[src/rtl/serial_add_pkg.sv]
// Shared types and constants for the bit-serial adder controller.
// Holds the FSM encoding and the bit-counter sizing helper.
package serial_add_pkg;

    localparam int MAX_WIDTH = 32;

    typedef enum logic [1:0] {
        IDLE = 2'd0,
        RUN  = 2'd1,
        DONE = 2'd2
    } state_t;

    // Counter must hold 0..WIDTH-1 without wrapping; sized for 0..WIDTH.
    function automatic int cnt_width(input int width);
        return $clog2(width + 1);
    endfunction

endpackage

[src/rtl/serial_add_seq_if.sv]
// Operand/result handshake bundle for serial_add_seq.
// master = operand producer and result consumer; slave = the adder.
interface serial_add_seq_if #(
    parameter int WIDTH = 8
);
    logic             START_VALID;
    logic             START_READY;
    logic [WIDTH-1:0] A;
    logic [WIDTH-1:0] B;
    logic             CIN;
    logic             ABORT;
    logic             SUM_VALID;
    logic             SUM_READY;
    logic [WIDTH-1:0] SUM;
    logic             COUT;
    logic             BUSY;

    modport master (
        output START_VALID, A, B, CIN, ABORT, SUM_READY,
        input  START_READY, SUM_VALID, SUM, COUT, BUSY
    );

    modport slave (
        input  START_VALID, A, B, CIN, ABORT, SUM_READY,
        output START_READY, SUM_VALID, SUM, COUT, BUSY
    );
endinterface

[src/rtl/serial_add_seq_fa.sv]
// One-bit full-adder cell; the only arithmetic element of the serial adder.
module serial_add_seq_fa (
    input  logic a,
    input  logic b,
    input  logic ci,
    output logic s,
    output logic co
);
    assign s  = a ^ b ^ ci;
    assign co = (a & b) | (a & ci) | (b & ci);
endmodule

[src/rtl/serial_add_seq.sv]
// Bit-serial adder: adds two WIDTH-bit operands LSB-first through one
// full-adder cell over WIDTH cycles, with valid/ready on both sides.
module serial_add_seq
    import serial_add_pkg::*;
#(
    parameter int WIDTH = 8
) (
    input logic              CLK,
    input logic              RESETN,
    serial_add_seq_if.slave  bus
);
    localparam int              CNT_W = cnt_width(WIDTH);
    localparam logic [CNT_W-1:0] LAST = CNT_W'(WIDTH - 1);

    state_t           state_q, state_d;
    logic [WIDTH-1:0] a_sr, b_sr, sum_sr, sum_q;
    logic             carry_q, cout_q;
    logic [CNT_W-1:0] cnt_q;
    logic             fa_s, fa_co;
    logic [WIDTH:0]   sum_shift;
    logic             accept, run_step, last_bit;
    logic             start_ready, sum_valid, busy;

    serial_add_seq_fa u_fa (
        .a  (a_sr[0]),
        .b  (b_sr[0]),
        .ci (carry_q),
        .s  (fa_s),
        .co (fa_co)
    );

    // New sum bit enters at the MSB; written this way so WIDTH=1 needs no special case.
    assign sum_shift = {fa_s, sum_sr};
    assign last_bit  = (cnt_q == LAST);
    assign run_step  = (state_q == RUN) && !bus.ABORT;

    // NOTE: sequential state uses non-blocking (<=) so every flop samples pre-edge values.
    always_ff @(posedge CLK or negedge RESETN) begin
        if (!RESETN) state_q <= IDLE;
        else         state_q <= state_d;
    end

    // NOTE: every output of this block gets a default first, so no latch is inferred.
    always_comb begin
        state_d     = state_q;
        start_ready = 1'b0;
        sum_valid   = 1'b0;
        busy        = 1'b0;
        accept      = 1'b0;
        case (state_q)
            IDLE: begin
                start_ready = 1'b1;
                if (bus.START_VALID) begin
                    accept  = 1'b1;
                    state_d = RUN;
                end
            end
            RUN: begin
                busy = 1'b1;
                if (bus.ABORT)     state_d = IDLE;
                else if (last_bit) state_d = DONE;
            end
            DONE: begin
                busy      = 1'b1;
                sum_valid = 1'b1;
                if (bus.ABORT || bus.SUM_READY) state_d = IDLE;
            end
            default: state_d = IDLE;
        endcase
    end

    // NOTE: datapath registers are reset too, so a partial result can never leak out after reset.
    always_ff @(posedge CLK or negedge RESETN) begin
        if (!RESETN) begin
            a_sr    <= '0;
            b_sr    <= '0;
            sum_sr  <= '0;
            sum_q   <= '0;
            carry_q <= 1'b0;
            cout_q  <= 1'b0;
            cnt_q   <= '0;
        end else if (accept) begin
            a_sr    <= bus.A;
            b_sr    <= bus.B;
            carry_q <= bus.CIN;
            cnt_q   <= '0;
        end else if (run_step) begin
            a_sr    <= a_sr >> 1;
            b_sr    <= b_sr >> 1;
            sum_sr  <= sum_shift[WIDTH:1];
            carry_q <= fa_co;
            // Result is published only on the final bit, so SUM/COUT stay put
            // through RUN and after the result has been consumed.
            if (last_bit) begin
                sum_q  <= sum_shift[WIDTH:1];
                cout_q <= fa_co;
            end else begin
                cnt_q <= cnt_q + CNT_W'(1);
            end
        end
    end

    assign bus.START_READY = start_ready;
    assign bus.SUM_VALID   = sum_valid;
    assign bus.BUSY        = busy;
    assign bus.SUM         = sum_q;
    assign bus.COUT        = cout_q;

endmodule
[src/flat_wrapper.sv]
// flat-port wrapper written by rule: the top's interface ports become plain ports
module serial_add_seq_flat import serial_add_pkg::*;
#(
    parameter int WIDTH = 8
)
  (CLK, RESETN, bus_START_VALID, bus_A, bus_B, bus_CIN, bus_ABORT, bus_SUM_READY, bus_START_READY, bus_SUM_VALID, bus_SUM, bus_COUT, bus_BUSY);
  serial_add_seq_if #(.WIDTH(WIDTH)) bus_i ();
  input logic CLK;
  input logic RESETN;
  input wire logic [$bits(bus_i.START_VALID)-1:0] bus_START_VALID;
  input wire logic [$bits(bus_i.A)-1:0] bus_A;
  input wire logic [$bits(bus_i.B)-1:0] bus_B;
  input wire logic [$bits(bus_i.CIN)-1:0] bus_CIN;
  input wire logic [$bits(bus_i.ABORT)-1:0] bus_ABORT;
  input wire logic [$bits(bus_i.SUM_READY)-1:0] bus_SUM_READY;
  output wire logic [$bits(bus_i.START_READY)-1:0] bus_START_READY;
  output wire logic [$bits(bus_i.SUM_VALID)-1:0] bus_SUM_VALID;
  output wire logic [$bits(bus_i.SUM)-1:0] bus_SUM;
  output wire logic [$bits(bus_i.COUT)-1:0] bus_COUT;
  output wire logic [$bits(bus_i.BUSY)-1:0] bus_BUSY;
  assign bus_i.START_VALID = bus_START_VALID;
  assign bus_i.A = bus_A;
  assign bus_i.B = bus_B;
  assign bus_i.CIN = bus_CIN;
  assign bus_i.ABORT = bus_ABORT;
  assign bus_i.SUM_READY = bus_SUM_READY;
  assign bus_START_READY = bus_i.START_READY;
  assign bus_SUM_VALID = bus_i.SUM_VALID;
  assign bus_SUM = bus_i.SUM;
  assign bus_COUT = bus_i.COUT;
  assign bus_BUSY = bus_i.BUSY;
  serial_add_seq #(.WIDTH(WIDTH)) u_core (.CLK(CLK), .RESETN(RESETN), .bus(bus_i));
endmodule
[config.mk]
export PLATFORM = ihp-sg13g2
export DESIGN_NAME = serial_add_seq_flat
export DESIGN_NICKNAME = d
export VERILOG_FILES = /design/src/rtl/serial_add_pkg.sv /design/src/rtl/serial_add_seq_if.sv /design/src/rtl/serial_add_seq_fa.sv /design/src/rtl/serial_add_seq.sv /design/src/flat_wrapper.sv
export SDC_FILE = /design/constraint.sdc
export NUM_CORES = 1
export LEC_CHECK = 0
export BUFFER_PORTS_ARGS = -buffer_cell sg13g2_buf_2
export CORE_ASPECT_RATIO = 0.6
export CORE_UTILIZATION = 40
export CTS_CLUSTER_DIAMETER = 40
export CTS_CLUSTER_SIZE = 6
export DETAILED_ROUTE_END_ITERATION = 16
export PLACE_DENSITY = 0.66
export RECOVER_POWER = 50
export SYNTH_ARGS = -nofsm -noshare
export SYNTH_HDL_FRONTEND = slang
export SYNTH_SLANG_ARGS = --single-unit
[constraint.sdc]
create_clock -name CLK -period 1.5 [get_ports CLK]
set_input_delay 0.225 -clock CLK [delete_from_list [all_inputs] [get_ports CLK]]
set_output_delay 0.225 -clock CLK [all_outputs]
set_load 0.1 [all_outputs]
After elaboration in Yosys (flattened, before gate mapping)
Index checks and enable logic that the tools add are counted.
{"block": "word_totals", "regBits": 40, "in_bits": 22, "output_inout_bits": 12, "wordCells": 53}
{"block": "classes", "addsub": 1, "n_eq_ne": 7, "muxes": 19, "bitwise": 8, "n_reduce_logical": 10}
{"operator": "two-way mux 8 bit", "n": 4}
{"operator": "two-way mux 4 bit", "n": 3}
{"operator": "two-way mux 2 bit", "n": 4}
{"operator": "two-way mux 1 bit", "n": 7}
{"operator": "case mux 2 bit (3 select lines)", "n": 1}
{"operator": "AND reduction 3 bit", "n": 2}
{"operator": "adder 4 x 1 -> 4 bit, second input constant", "n": 1}
{"operator": "equality test 4 x 3 -> 1 bit, second input constant", "n": 1}
{"operator": "inequality test 2 x 1 -> 1 bit, second input constant", "n": 2}
{"operator": "AND reduction 2 bit", "n": 2}
{"operator": "AND 1 bit", "n": 3}
{"operator": "inequality test 3 x 2 -> 1 bit, second input constant", "n": 1}
{"operator": "equality test 2 x 1 -> 1 bit, second input constant", "n": 1}
{"operator": "equality test 2 bit, second input constant", "n": 1}
{"operator": "logical NOT 2 bit", "n": 1}
{"operator": "inequality test 2 bit, second input constant", "n": 1}
{"operator": "bitwise OR 1 bit", "n": 2}
{"operator": "nonzero test 2 bit", "n": 1}
{"operator": "OR reduction 2 bit", "n": 1}
{"operator": "bitwise XOR 1 bit", "n": 2}
{"operator": "logical AND 1 bit", "n": 1}
{"operator": "logical NOT 1 bit", "n": 1}
{"operator": "logical OR 1 bit", "n": 1}
{"operator": "NOT 1 bit", "n": 1}

Logic depth before layout (Yosys ltp)
Gate-level depths: netlist (run 1).
{"block": "depth", "word_depth": 5, "depth_mapped": 6, "ltp_nobuf": 4}

Cells and area by module
A second synthesis (run 1) with hierarchy kept.
{"block": "unflattened", "hier_cells": 186, "area_unflattened_um2": 3546.8}
{"mod": "serial_add_seq", "n_inst": 1, "cells_each": 181, "area_per_inst_um2": 3494.2, "seq_area_each_um2": 1910.6}
{"mod": "serial_add_seq_fa", "n_inst": 1, "cells_each": 5, "area_per_inst_um2": 52.6, "seq_area_each_um2": 0.0}

Worst setup path after synthesis (run 1)
No wires, ideal clock.
{"block": "synth_path", "path_kind": "reg-to-reg", "from": "reg u_core.state_q[1]", "to": "reg u_core.state_q[1]", "arrival_time_ns": 1.116, "path_slack_ns": 0.261, "stages_incl_launch_ff": 4, "path_buffers": 0, "path_cell_list": "dfrbpq_1 > nor2b_1 > nand2_1 > nand2_1"}
{"block": "synth_via", "elab_chain_cells": 3, "elab_cells_between_ends": 8, "cone_classes": "eq/ne: 5; mux: 1; reduce/logical: 2"}
{"item": "start: declaration", "line": "serial_add_seq.sv:15", "text": "state_t state_q, state_d;"}
{"item": "start signal: assignment", "line": "serial_add_seq.sv:40", "text": "else state_q <= state_d;"}
{"item": "equality test 2 x 1 -> 1 bit (tied with other cells)", "line": "serial_add_seq.sv:50", "text": "case (state_q)"}
{"item": "inequality test 3 x 2 -> 1 bit (no line) (tied with other cells)"}
{"item": "AND reduction 3 bit (no line)"}
Several ways; a longest one is shown, not always the timed one.
A chain may end at the register's enable or synchronous reset.

Worst setup path in the final report (run 1)
{"block": "layout_path", "from": "reg u_core.state_q[1]", "to": "reg u_core.sum_q[3], in the netlist u_core.bus.SUM[3]"}
{"block": "layout_via", "elab_chain_cells": 4, "elab_cells_between_ends": 6, "cone_classes": "eq/ne: 1; mux: 1; bitwise: 1; reduce/logical: 3"}
{"item": "logical NOT 2 bit", "line": "serial_add_seq.sv:50"}
{"item": "two-way mux 1 bit", "line": "serial_add_seq.sv:50"}
{"item": "NOT 1 bit (no line)"}
{"item": "AND reduction 3 bit (no line) (*)"}
{"item": "end signal: assignment", "line": "serial_add_seq.sv:95", "text": "sum_q <= sum_shift[WIDTH:1];"}
{"item": "end: declaration", "line": "serial_add_seq.sv:16", "text": "logic [WIDTH-1:0] a_sr, b_sr, sum_sr, sum_q;"}
Every way passes the cells marked *; elsewhere a longest branch is shown, timed or not.

==> flow_summary.yaml, run 1 <==
timing:
  slew_viol_final: 0
  finalHoldViolations: 0
  fmax_ghz: 0.849
  drv_fanout: 0
  whs_ns: 0.155
  max-slew-margin-rel: 0.832
  tightest_slew_ns: 0.422
  setup_violations: 0
  rsz0062_at_grt: "false"
  finalSetupTns_ns: 0
  period_share: 0.785
  fin_skew_ns: 0.00519
  fin_crit_ns: 1.18
routing:
  wl_metal3_um: 2700
  routed_wl_um: 5370
  via_count: 1231
  avgViaCountPerCell: 6.22
  dr.pass1.iters: 4
  first_iter_violations: 69
  route.detailed.drc: 0
  avgRoutedWirePerCell_um: 27.1
  routed-wl-metal4_um: 70
  antenna_left: 0
  wl_metal2_um: 2590
worst_setup_path:
  slowest_stage: "nand4_1"
  r2r_start: "u_core.state_q[1]"
  startpoint_type: "flop"
  end_kind: "flop"
  max_stage_delay_ns: 0.24
  crit_required_ns: 1.60
  cp_data_arrival_time_ns: 1.28
  critPathLaunch: "u_core.state_q[1]"
  crit_chain: "nor2_1 -> nand4_1 -> buf_1 -> mux2_1"
  path_max_fanout: 8
  worstSetupPathType: "flop to flop"
place:
  dp_hpwl_um: 4140
  globalplace.congestion: 0.502
  placed_area_sq_um: 3510
  port-buffer-count: 33
power_and_ir_drop:
  internal_power_w: 0.00217
  p_per_area_nw_per_um2: 745
  p_sw_w: 0.000536
  clockPowerShare: 0.164
  ir_worst_vdd_v: 0.00523
  combPwrFrac: 0.154
  sequentialPowerShare: 0.682
  power_leakage_nw: 252
  swShare: 0.198
clock_tree:
  cts_resized: 0
  postCtsSetupBuffers: 0
  cts_buffers: 9
  clockRootBuffer: "buf_4"
  cts_buffer_depth: 2
  cts_hold_buf: 0
  cts_tree: "built"
  cts_sinks: 39
  cts-htree-levels: 3
  clk_pin_slew_ns: 0.04
  clock_latency_ns: 0.22
global_routing:
  grt_pass1_wl_um: 8550
  track_usage: 0.0504
  grt_max_degree: 9
  grt_pass1_vias: 1342
  antenna_found_initial: 0
  gr-total-overflow: 0
floorplanning:
  die_w_um: 151
  dieArea_sq_um: 15700
  row_count: 17
  nWellTaps: 0
  io_pins: 34
  fp.dieH_um: 104
  coreArea_sq_um: 7400
  start_util: 0.433
finish:
  most-common-layout-cells: "39 x dfrbpq_1, 28 x buf_2, 20 x mux2_1"
  nets: 221
  area_growth_pct: 13.1
  final_common_cell: "dfrbpq_1"
  fill_cells: 436
  fin_area_sq_um: 3630
  antenna_cells: 0
  drive_gt1_frac: 0.253
logic_synthesis:
  synth-seq-cells: 39
  synth_cell_types: 28
  syn_area_per_cell_sq_um: 21.8
  syn_area_sq_um: 3210
  yosysSeqAreaShare: 0.596
  syn-instance-count: 147
  ys_warn_count: 1
  syn-num-nets: 169
worst_hold_path:
  hold_start: "bus_A[7]"
  hold_class: "primary input to flop"
status:
  status: "completed"
flow_run:
  drv_cap: 0
-- synth_stat cells, drive strengths merged --
library cell  number  area, sq um
nor3               2         18.1
buf                6          103
nand2              8         68.9
a21oi              7         63.5
mux2              27          503
a221oi             1         14.5
dfrbpq            39         1910
a22oi              9         97.6
nand3              1         9.07
and2               3         29.0
and3               2         25.4
a21o               2         25.4
or2                1         9.07
nor2b              3         30.8
xnor2              2         29.0
nor4               1         10.9
nor2               4         36.3
o21ai             14          127
inv               13         70.8
nand4              1         10.9
xor2               1         14.5
-- cell families after synthesis --
kind of cell | after synthesis | synth area share
flip-flops | 39 | 0.596
AO/OA/AOI/OAI | 33 | 0.102
multiplexers | 27 | 0.157
AND/OR/NAND/NOR | 26 | 0.0775
buffers and inverters | 19 | 0.0543
XOR/XNOR | 3 | 0.0136
-- worst max-delay path: cells and delay by family (launching register included) --
kind                   cells  cell delay (ns)
DFF                        1             0.23
buffers and inverters      1             0.23
and+or+nand+nor            2             0.42
muxes                      1             0.19
-- registers in the layout, indices dropped and copies added, names as in the netlist --
register,flops
u_core.bus.SUM,8
u_core.bus.COUT,1
u_core.b_sr,8
u_core.a_sr,8
u_core.state_q,2
u_core.sum_sr,7
u_core.cnt_q,4
u_core.carry_q,1
-- area by class of cell --
cell class,count,area [sq um],area share
timing repair buffer,47,392,0.108
inverter,13,70.8,0.0195
sequential,39,1910,0.526
multi-input combinational,89,1120,0.308
clock buffer,9,131,0.0360
clock inverter,1,5.44,0.00150
-- path summary, 6_finish.rpt --
path	end	slack, ns	cells past startpoint
max in group asynchronous	u_core.bus.COUT	0.88	2
hold reg to reg	u_core.b_sr[7]	0.30	2
min in group asynchronous	u_core.b_sr[3]	0.30	1
hold / removal	u_core.a_sr[7]	0.16	3
setup reg to reg	u_core.bus.SUM[3]	0.32	4
setup / recovery	u_core.bus.SUM[3]	0.32	4
-- metrics by stage --
stage / instances / util / power [W] / setup slack [ns]
global placement: 188 / 0.474 / 0.00226 / 0.388
finish: 198 / 0.490 / 0.00270 / 0.323
CTS: 198 / 0.492 / 0.00272 / 0.345
detailed placement: 188 / 0.474 / 0.00228 / 0.323
floorplan: 147 / - / 0.00216 / 0.261
global route: 198 / 0.490 / 0.00283 / 0.217
-- per-layer routing --
metal / part of all wire / track usage / vias up
Metal1: - / - / 646
Metal2: 0.48 / 0.117 / 566
Metal3: 0.50 / 0.0876 / 17
Metal4: 0.013 / 0 / 2
Metal5: 0.0022 / 0 / -
-- power groups by stage --
stage / sequential (W) / combinational (W) / clock [W]
floorplan: 0.00184 / 0.000324 / 0
global placement: 0.00185 / 0.000413 / 0
detailed placement: 0.00186 / 0.000415 / 0
CTS: 0.00185 / 0.000423 / 0.000452
global route: 0.00187 / 0.000462 / 0.000498
finish: 0.00184 / 0.000416 / 0.000444
(Power assumes the default switching activity.)
==> run 2, diff against run 1 <==
Clock period 1.5 ns to 1.18 ns, I/O delays scaled along.
==> flow_summary.yaml, run 2 (synthesis gave the netlist of run 1 again) <==
status:
  status: "completed"
clock_tree:
  cts_buffer_depth: 2
  cts_sinks: 39
  cts_hold_buf: 0
  clock_latency_ns: 0.22
  cts_tree: "built"
  cts_buffers: 9
  cts-htree-levels: 3
  clockRootBuffer: "buf_4"
  clk_pin_slew_ns: 0.04
power_and_ir_drop:
  finalPower_w: 0.00347
  power_leakage_nw: 252
  sequentialPowerShare: 0.678
  internal_power_w: 0.00277
  p_sw_w: 0.000703
  combPwrFrac: 0.158
  swShare: 0.203
  p_per_area_nw_per_um2: 937
  clockPowerShare: 0.163
  ir_worst_vdd_v: 0.00853
routing:
  routed_wl_um: 5710
  first_iter_violations: 65
  via_count: 1222
  dr.pass1.iters: 4
  avgRoutedWirePerCell_um: 28.6
  avgViaCountPerCell: 6.11
  route.detailed.drc: 0
  antenna_left: 0
timing:
  rsz0062_at_grt: "false"
  slew_viol_final: 0
  setup_violations: 0
  drv_fanout: 0
  tightest_slew_ns: 0.422
  fmax_ghz: 0.930
  finalHoldViolations: 0
  fin_skew_ns: 0.00434
  period_share: 0.912
  finalSetupTns_ns: 0
  max-slew-margin-rel: 0.832
  fin_crit_ns: 1.08
global_routing:
  antenna_found_initial: 0
  grt_pass1_vias: 1370
  track_usage: 0.0535
  grt_max_degree: 9
  gr-total-overflow: 0
  grt_pass1_wl_um: 9390
floorplanning:
  row_count: 17
  start_util: 0.433
  dieArea_sq_um: 15700
  io_pins: 34
  nWellTaps: 0
  fp.dieH_um: 104
  die_w_um: 151
  coreArea_sq_um: 7400
finish:
  nets: 223
  area_growth_pct: 15.5
  drive_gt1_frac: 0.285
  fin_cells: 200
  most-common-layout-cells: "39 x dfrbpq_1, 28 x buf_2, 20 x mux2_1"
  final_common_cell: "dfrbpq_1"
  antenna_cells: 0
worst_setup_path:
  critPathLaunch: "u_core.state_q[0]"
  r2r_start: "u_core.state_q[0]"
  worstSetupPathType: "flop to flop"
  r2r_setup_slack_ns: 0.10
  crit_required_ns: 1.28
  end_kind: "flop"
  path_max_fanout: 8
  r2r_end: "u_core.cnt_q[1]"
  reg2reg_depth: 5
  crit_end: "u_core.cnt_q[1]"
  startpoint_type: "flop"
  cp_data_arrival_time_ns: 1.17
place:
  globalplace.congestion: 0.502
  port-buffer-count: 33
  place_inst: 190
  dp_hpwl_um: 4420
worst_hold_path:
  whs_path_depth: 3
  hold_class: "primary input to flop"
  hold_start: "bus_B[7]"
flow_run:
  drv_cap: 0
==> run 2: changes by cell type in the layout (fill, tap and decap cells not counted) <==
cell	before	now
nor2b_1	2	1
nor2b_2	1	2
buf_1	19	16
buf_8	0	2
nor2_1	3	2
buf_4	9	12
nor2_2	1	2
==> run 2: power by group through the flow <==
stage,combinational [W],sequential (W),clock (W)
2_1_floorplan,0.000412,0.00234,0
3_3_place_gp,0.000526,0.00236,0
3_5_place_dp,0.000545,0.00237,0
4_1_cts,0.000550,0.00235,0.000574
5_1_grt,0.000610,0.00238,0.000635
6_report,0.000549,0.00235,0.000567
==> run 2: worst min path at each step <==
| stage | slack [ns] | end |
|---|---|---|
| 3_5_place_dp | 0.29 | u_core.b_sr[7] |
| 2_1_floorplan | 0.26 | u_core.cnt_q[2] |
| 6_report | 0.12 | u_core.b_sr[7] |
| 4_1_cts | 0.11 | u_core.b_sr[7] |
| 5_1_grt | 0.11 | u_core.b_sr[7] |
| 3_3_place_gp | 0.29 | u_core.b_sr[7] |
==> run 2: area by class of cell <==
type / instances / area (sq um)
Clock buffer: 9 / 131
Sequential cell: 39 / 1910
Clock inverter: 1 / 5.44
Timing Repair Buffer: 49 / 461
Inverter: 13 / 70.8
Fill cell: 422 / 3700
Multi-Input combinational cell: 89 / 1130
==> run 2: repair_timing <==
| item | 4_1_cts | 5_1_grt |
|---|---|---|
| setup buffers | 0 | 0 |
| gates resized for setup | 0 | 3 |
| setup endpoints to repair | 0 | 3 |
==> run 2: routing by layer <==
metal	GRT usage	wire length, um	share of wire	vias to the layer above
Metal1	-	-	-	654
Metal2	0.132	3060	0.54	562
Metal3	0.0865	2640	0.46	6
Metal4	0	12	0.0021	0
Metal5	0	0	0	-
==> run 2: worst max-delay path: stages (launching register included) <==
cell      delay [ns]
dfrbpq_1        0.29
nand2_2         0.20
buf_8           0.14
buf_1           0.08
nor4_1          0.15
nor3_1          0.09
==> run 2: metrics by stage <==
stage	cell area, sq um	hold slack, ns	setup WS [ns]	utilization
after global placement	3560	0.287	0.148	0.481
after detailed placement	3560	0.290	0.0906	0.481
final	3710	0.117	0.104	0.500
after global routing	3710	0.109	0.000194	0.500
after floorplan	3210	0.258	-0.0271	-
after CTS	3700	0.111	0.0586	0.500
==> run 3, diff against run 2 <==
Settings changed: REMOVE_ABC_BUFFERS from default to 1.
==> flow_summary.yaml, run 3 (synthesis gave the netlist of run 1 again) <==
timing:
  setup_violations: 0
  rsz0062_at_grt: "false"
  whs_ns: 0.108
  tightest_slew_ns: 0.281
  drv_fanout: 0
  slew_viol_final: 0
  finalHoldViolations: 0
  finalSetupTns_ns: 0
  fin_crit_ns: 1.08
  max-slew-margin-rel: 0.888
  fin_skew_ns: 0.00395
  fmax_ghz: 0.929
  period_share: 0.913
place:
  port-buffer-count: 33
  dp_hpwl_um: 4190
  globalplace.congestion: 0.478
  placed_area_sq_um: 3550
floorplanning:
  coreArea_sq_um: 7400
  start_util: 0.433
  die_w_um: 151
  io_pins: 34
  row_count: 17
  fp.dieH_um: 104
  dieArea_sq_um: 15700
  nWellTaps: 0
routing:
  routed-wl-metal4_um: 110
  routed_wl_um: 5440
  avgViaCountPerCell: 6.32
  wl_metal3_um: 2580
  first_iter_violations: 121
  route.detailed.drc: 0
  dr.max_layer_used: "Metal4"
  dr.pass1.iters: 4
  wl_metal2_um: 2760
  antenna_left: 0
  via_count: 1257
  avgRoutedWirePerCell_um: 27.4
clock_tree:
  cts_tree: "built"
  cts_buffers: 9
  cts_sinks: 39
  cts_hold_buf: 0
  cts_buffer_depth: 2
  clock_latency_ns: 0.23
  cts-htree-levels: 3
  clockRootBuffer: "buf_4"
  clk_pin_slew_ns: 0.04
finish:
  nets: 222
  fill_cells: 432
  fin_area_sq_um: 3710
  most-common-layout-cells: "39 x dfrbpq_1, 32 x buf_2, 20 x mux2_1"
  final_common_cell: "dfrbpq_1"
  drive_gt1_frac: 0.296
  antenna_cells: 0
  area_growth_pct: 15.6
worst_setup_path:
  startpoint_type: "flop"
  r2r_end: "u_core.cnt_q[1]"
  path_max_fanout: 5
  slowest_stage: "dfrbpq_1"
  r2r_start: "u_core.state_q[0]"
  path_buf_inv: 2
  crit_required_ns: 1.00
  r2r_setup_slack_ns: 0.11
  cp_data_arrival_time_ns: 0.90
  worstSetupPathType: "flop to primary output"
  max_stage_delay_ns: 0.20
  end_kind: "primary output"
  crit_chain: "buf_1 -> nor2b_1 -> buf_8"
  reg2reg_depth: 5
  critPathTopFamily: "buffers and inverters"
global_routing:
  grt_max_degree: 9
  antenna_found_initial: 0
  gr-total-overflow: 0
  track_usage: 0.0531
  grt_pass1_wl_um: 8980
  grt_pass1_vias: 1362
worst_hold_path:
  hold_class: "primary input to flop"
  whs_path_depth: 3
  min_to: "u_core.a_sr[7]"
  hold_start: "bus_A[7]"
flow_run:
  drv_cap: 0
power_and_ir_drop:
  ir_worst_vdd_v: 0.00787
  finalPower_w: 0.00346
  p_per_area_nw_per_um2: 933
  power_leakage_nw: 250
status:
  status: "completed"
run 3: changes by cell type in the layout (fill, tap and decap cells not counted):
cell | previous run | this run
buf_1 | 16 | 11
nand2_1 | 5 | 6
buf_2 | 28 | 32
nand2_2 | 3 | 2
nor2b_2 | 2 | 1
buf_8 | 2 | 3
nor2b_1 | 1 | 2
buf_4 | 12 | 11
run 3: timing repair:
item                       4_1_cts  5_1_grt
setup endpoints to repair        0        3
setup buffers                    0        0
resized for setup                0        4
run 3: area by class of cell:
class                           count  area, sq um  share of cell area
Inverter                           13         70.8              0.0191
Clock buffer                        9          131              0.0352
Clock inverter                      1         5.44             0.00147
Timing Repair Buffer               48          470               0.127
Sequential cell                    39         1910               0.515
Multi-Input combinational cell     89         1120               0.302
run 3: per-stage QoR:
stage,cells,worst slack (ns),utilization
finish,199,0.103,0.501
global route,199,0.00254,0.501
CTS,199,0.0259,0.498
detailed placement,189,0.120,0.480
global placement,189,0.142,0.480
floorplan,141,-0.0740,-
run 3: metal layers:
metal	track usage	up-vias
Metal5	0	-
Metal4	0.000875	0
Metal3	0.0890	24
Metal2	0.127	582
Metal1	-	651
run 3: where the power goes:
part | total, W | switching [W] | internal (W)
clock | 0.000577 | 0.000295 | 0.000282
sequential | 0.00234 | 0.000145 | 0.00220
combinational | 0.000539 | 0.000250 | 0.000288
total | 0.00346 | 0.000690 | 0.00277
run 3: worst max path at each step:
stage / start / to / slack, ns / depth (start not counted)
after floorplan: u_core.state_q[1] / u_core.state_q[1] / -0.07 / 3
after global placement: bus_ABORT / u_core.cnt_q[2] / 0.14 / 6
after detailed placement: bus_ABORT / u_core.cnt_q[2] / 0.12 / 6
after CTS: u_core.state_q[1] / bus_SUM_VALID / 0.03 / 3
after global routing: u_core.state_q[1] / bus_SUM_VALID / 0.003 / 3
final: u_core.state_q[1] / bus_SUM_VALID / 0.10 / 3
run 3: tightest hold or removal path, stage by stage:
cell and delay (ns):
buf_2 0.06, nand2_1 0.03, o21ai_1 0.04
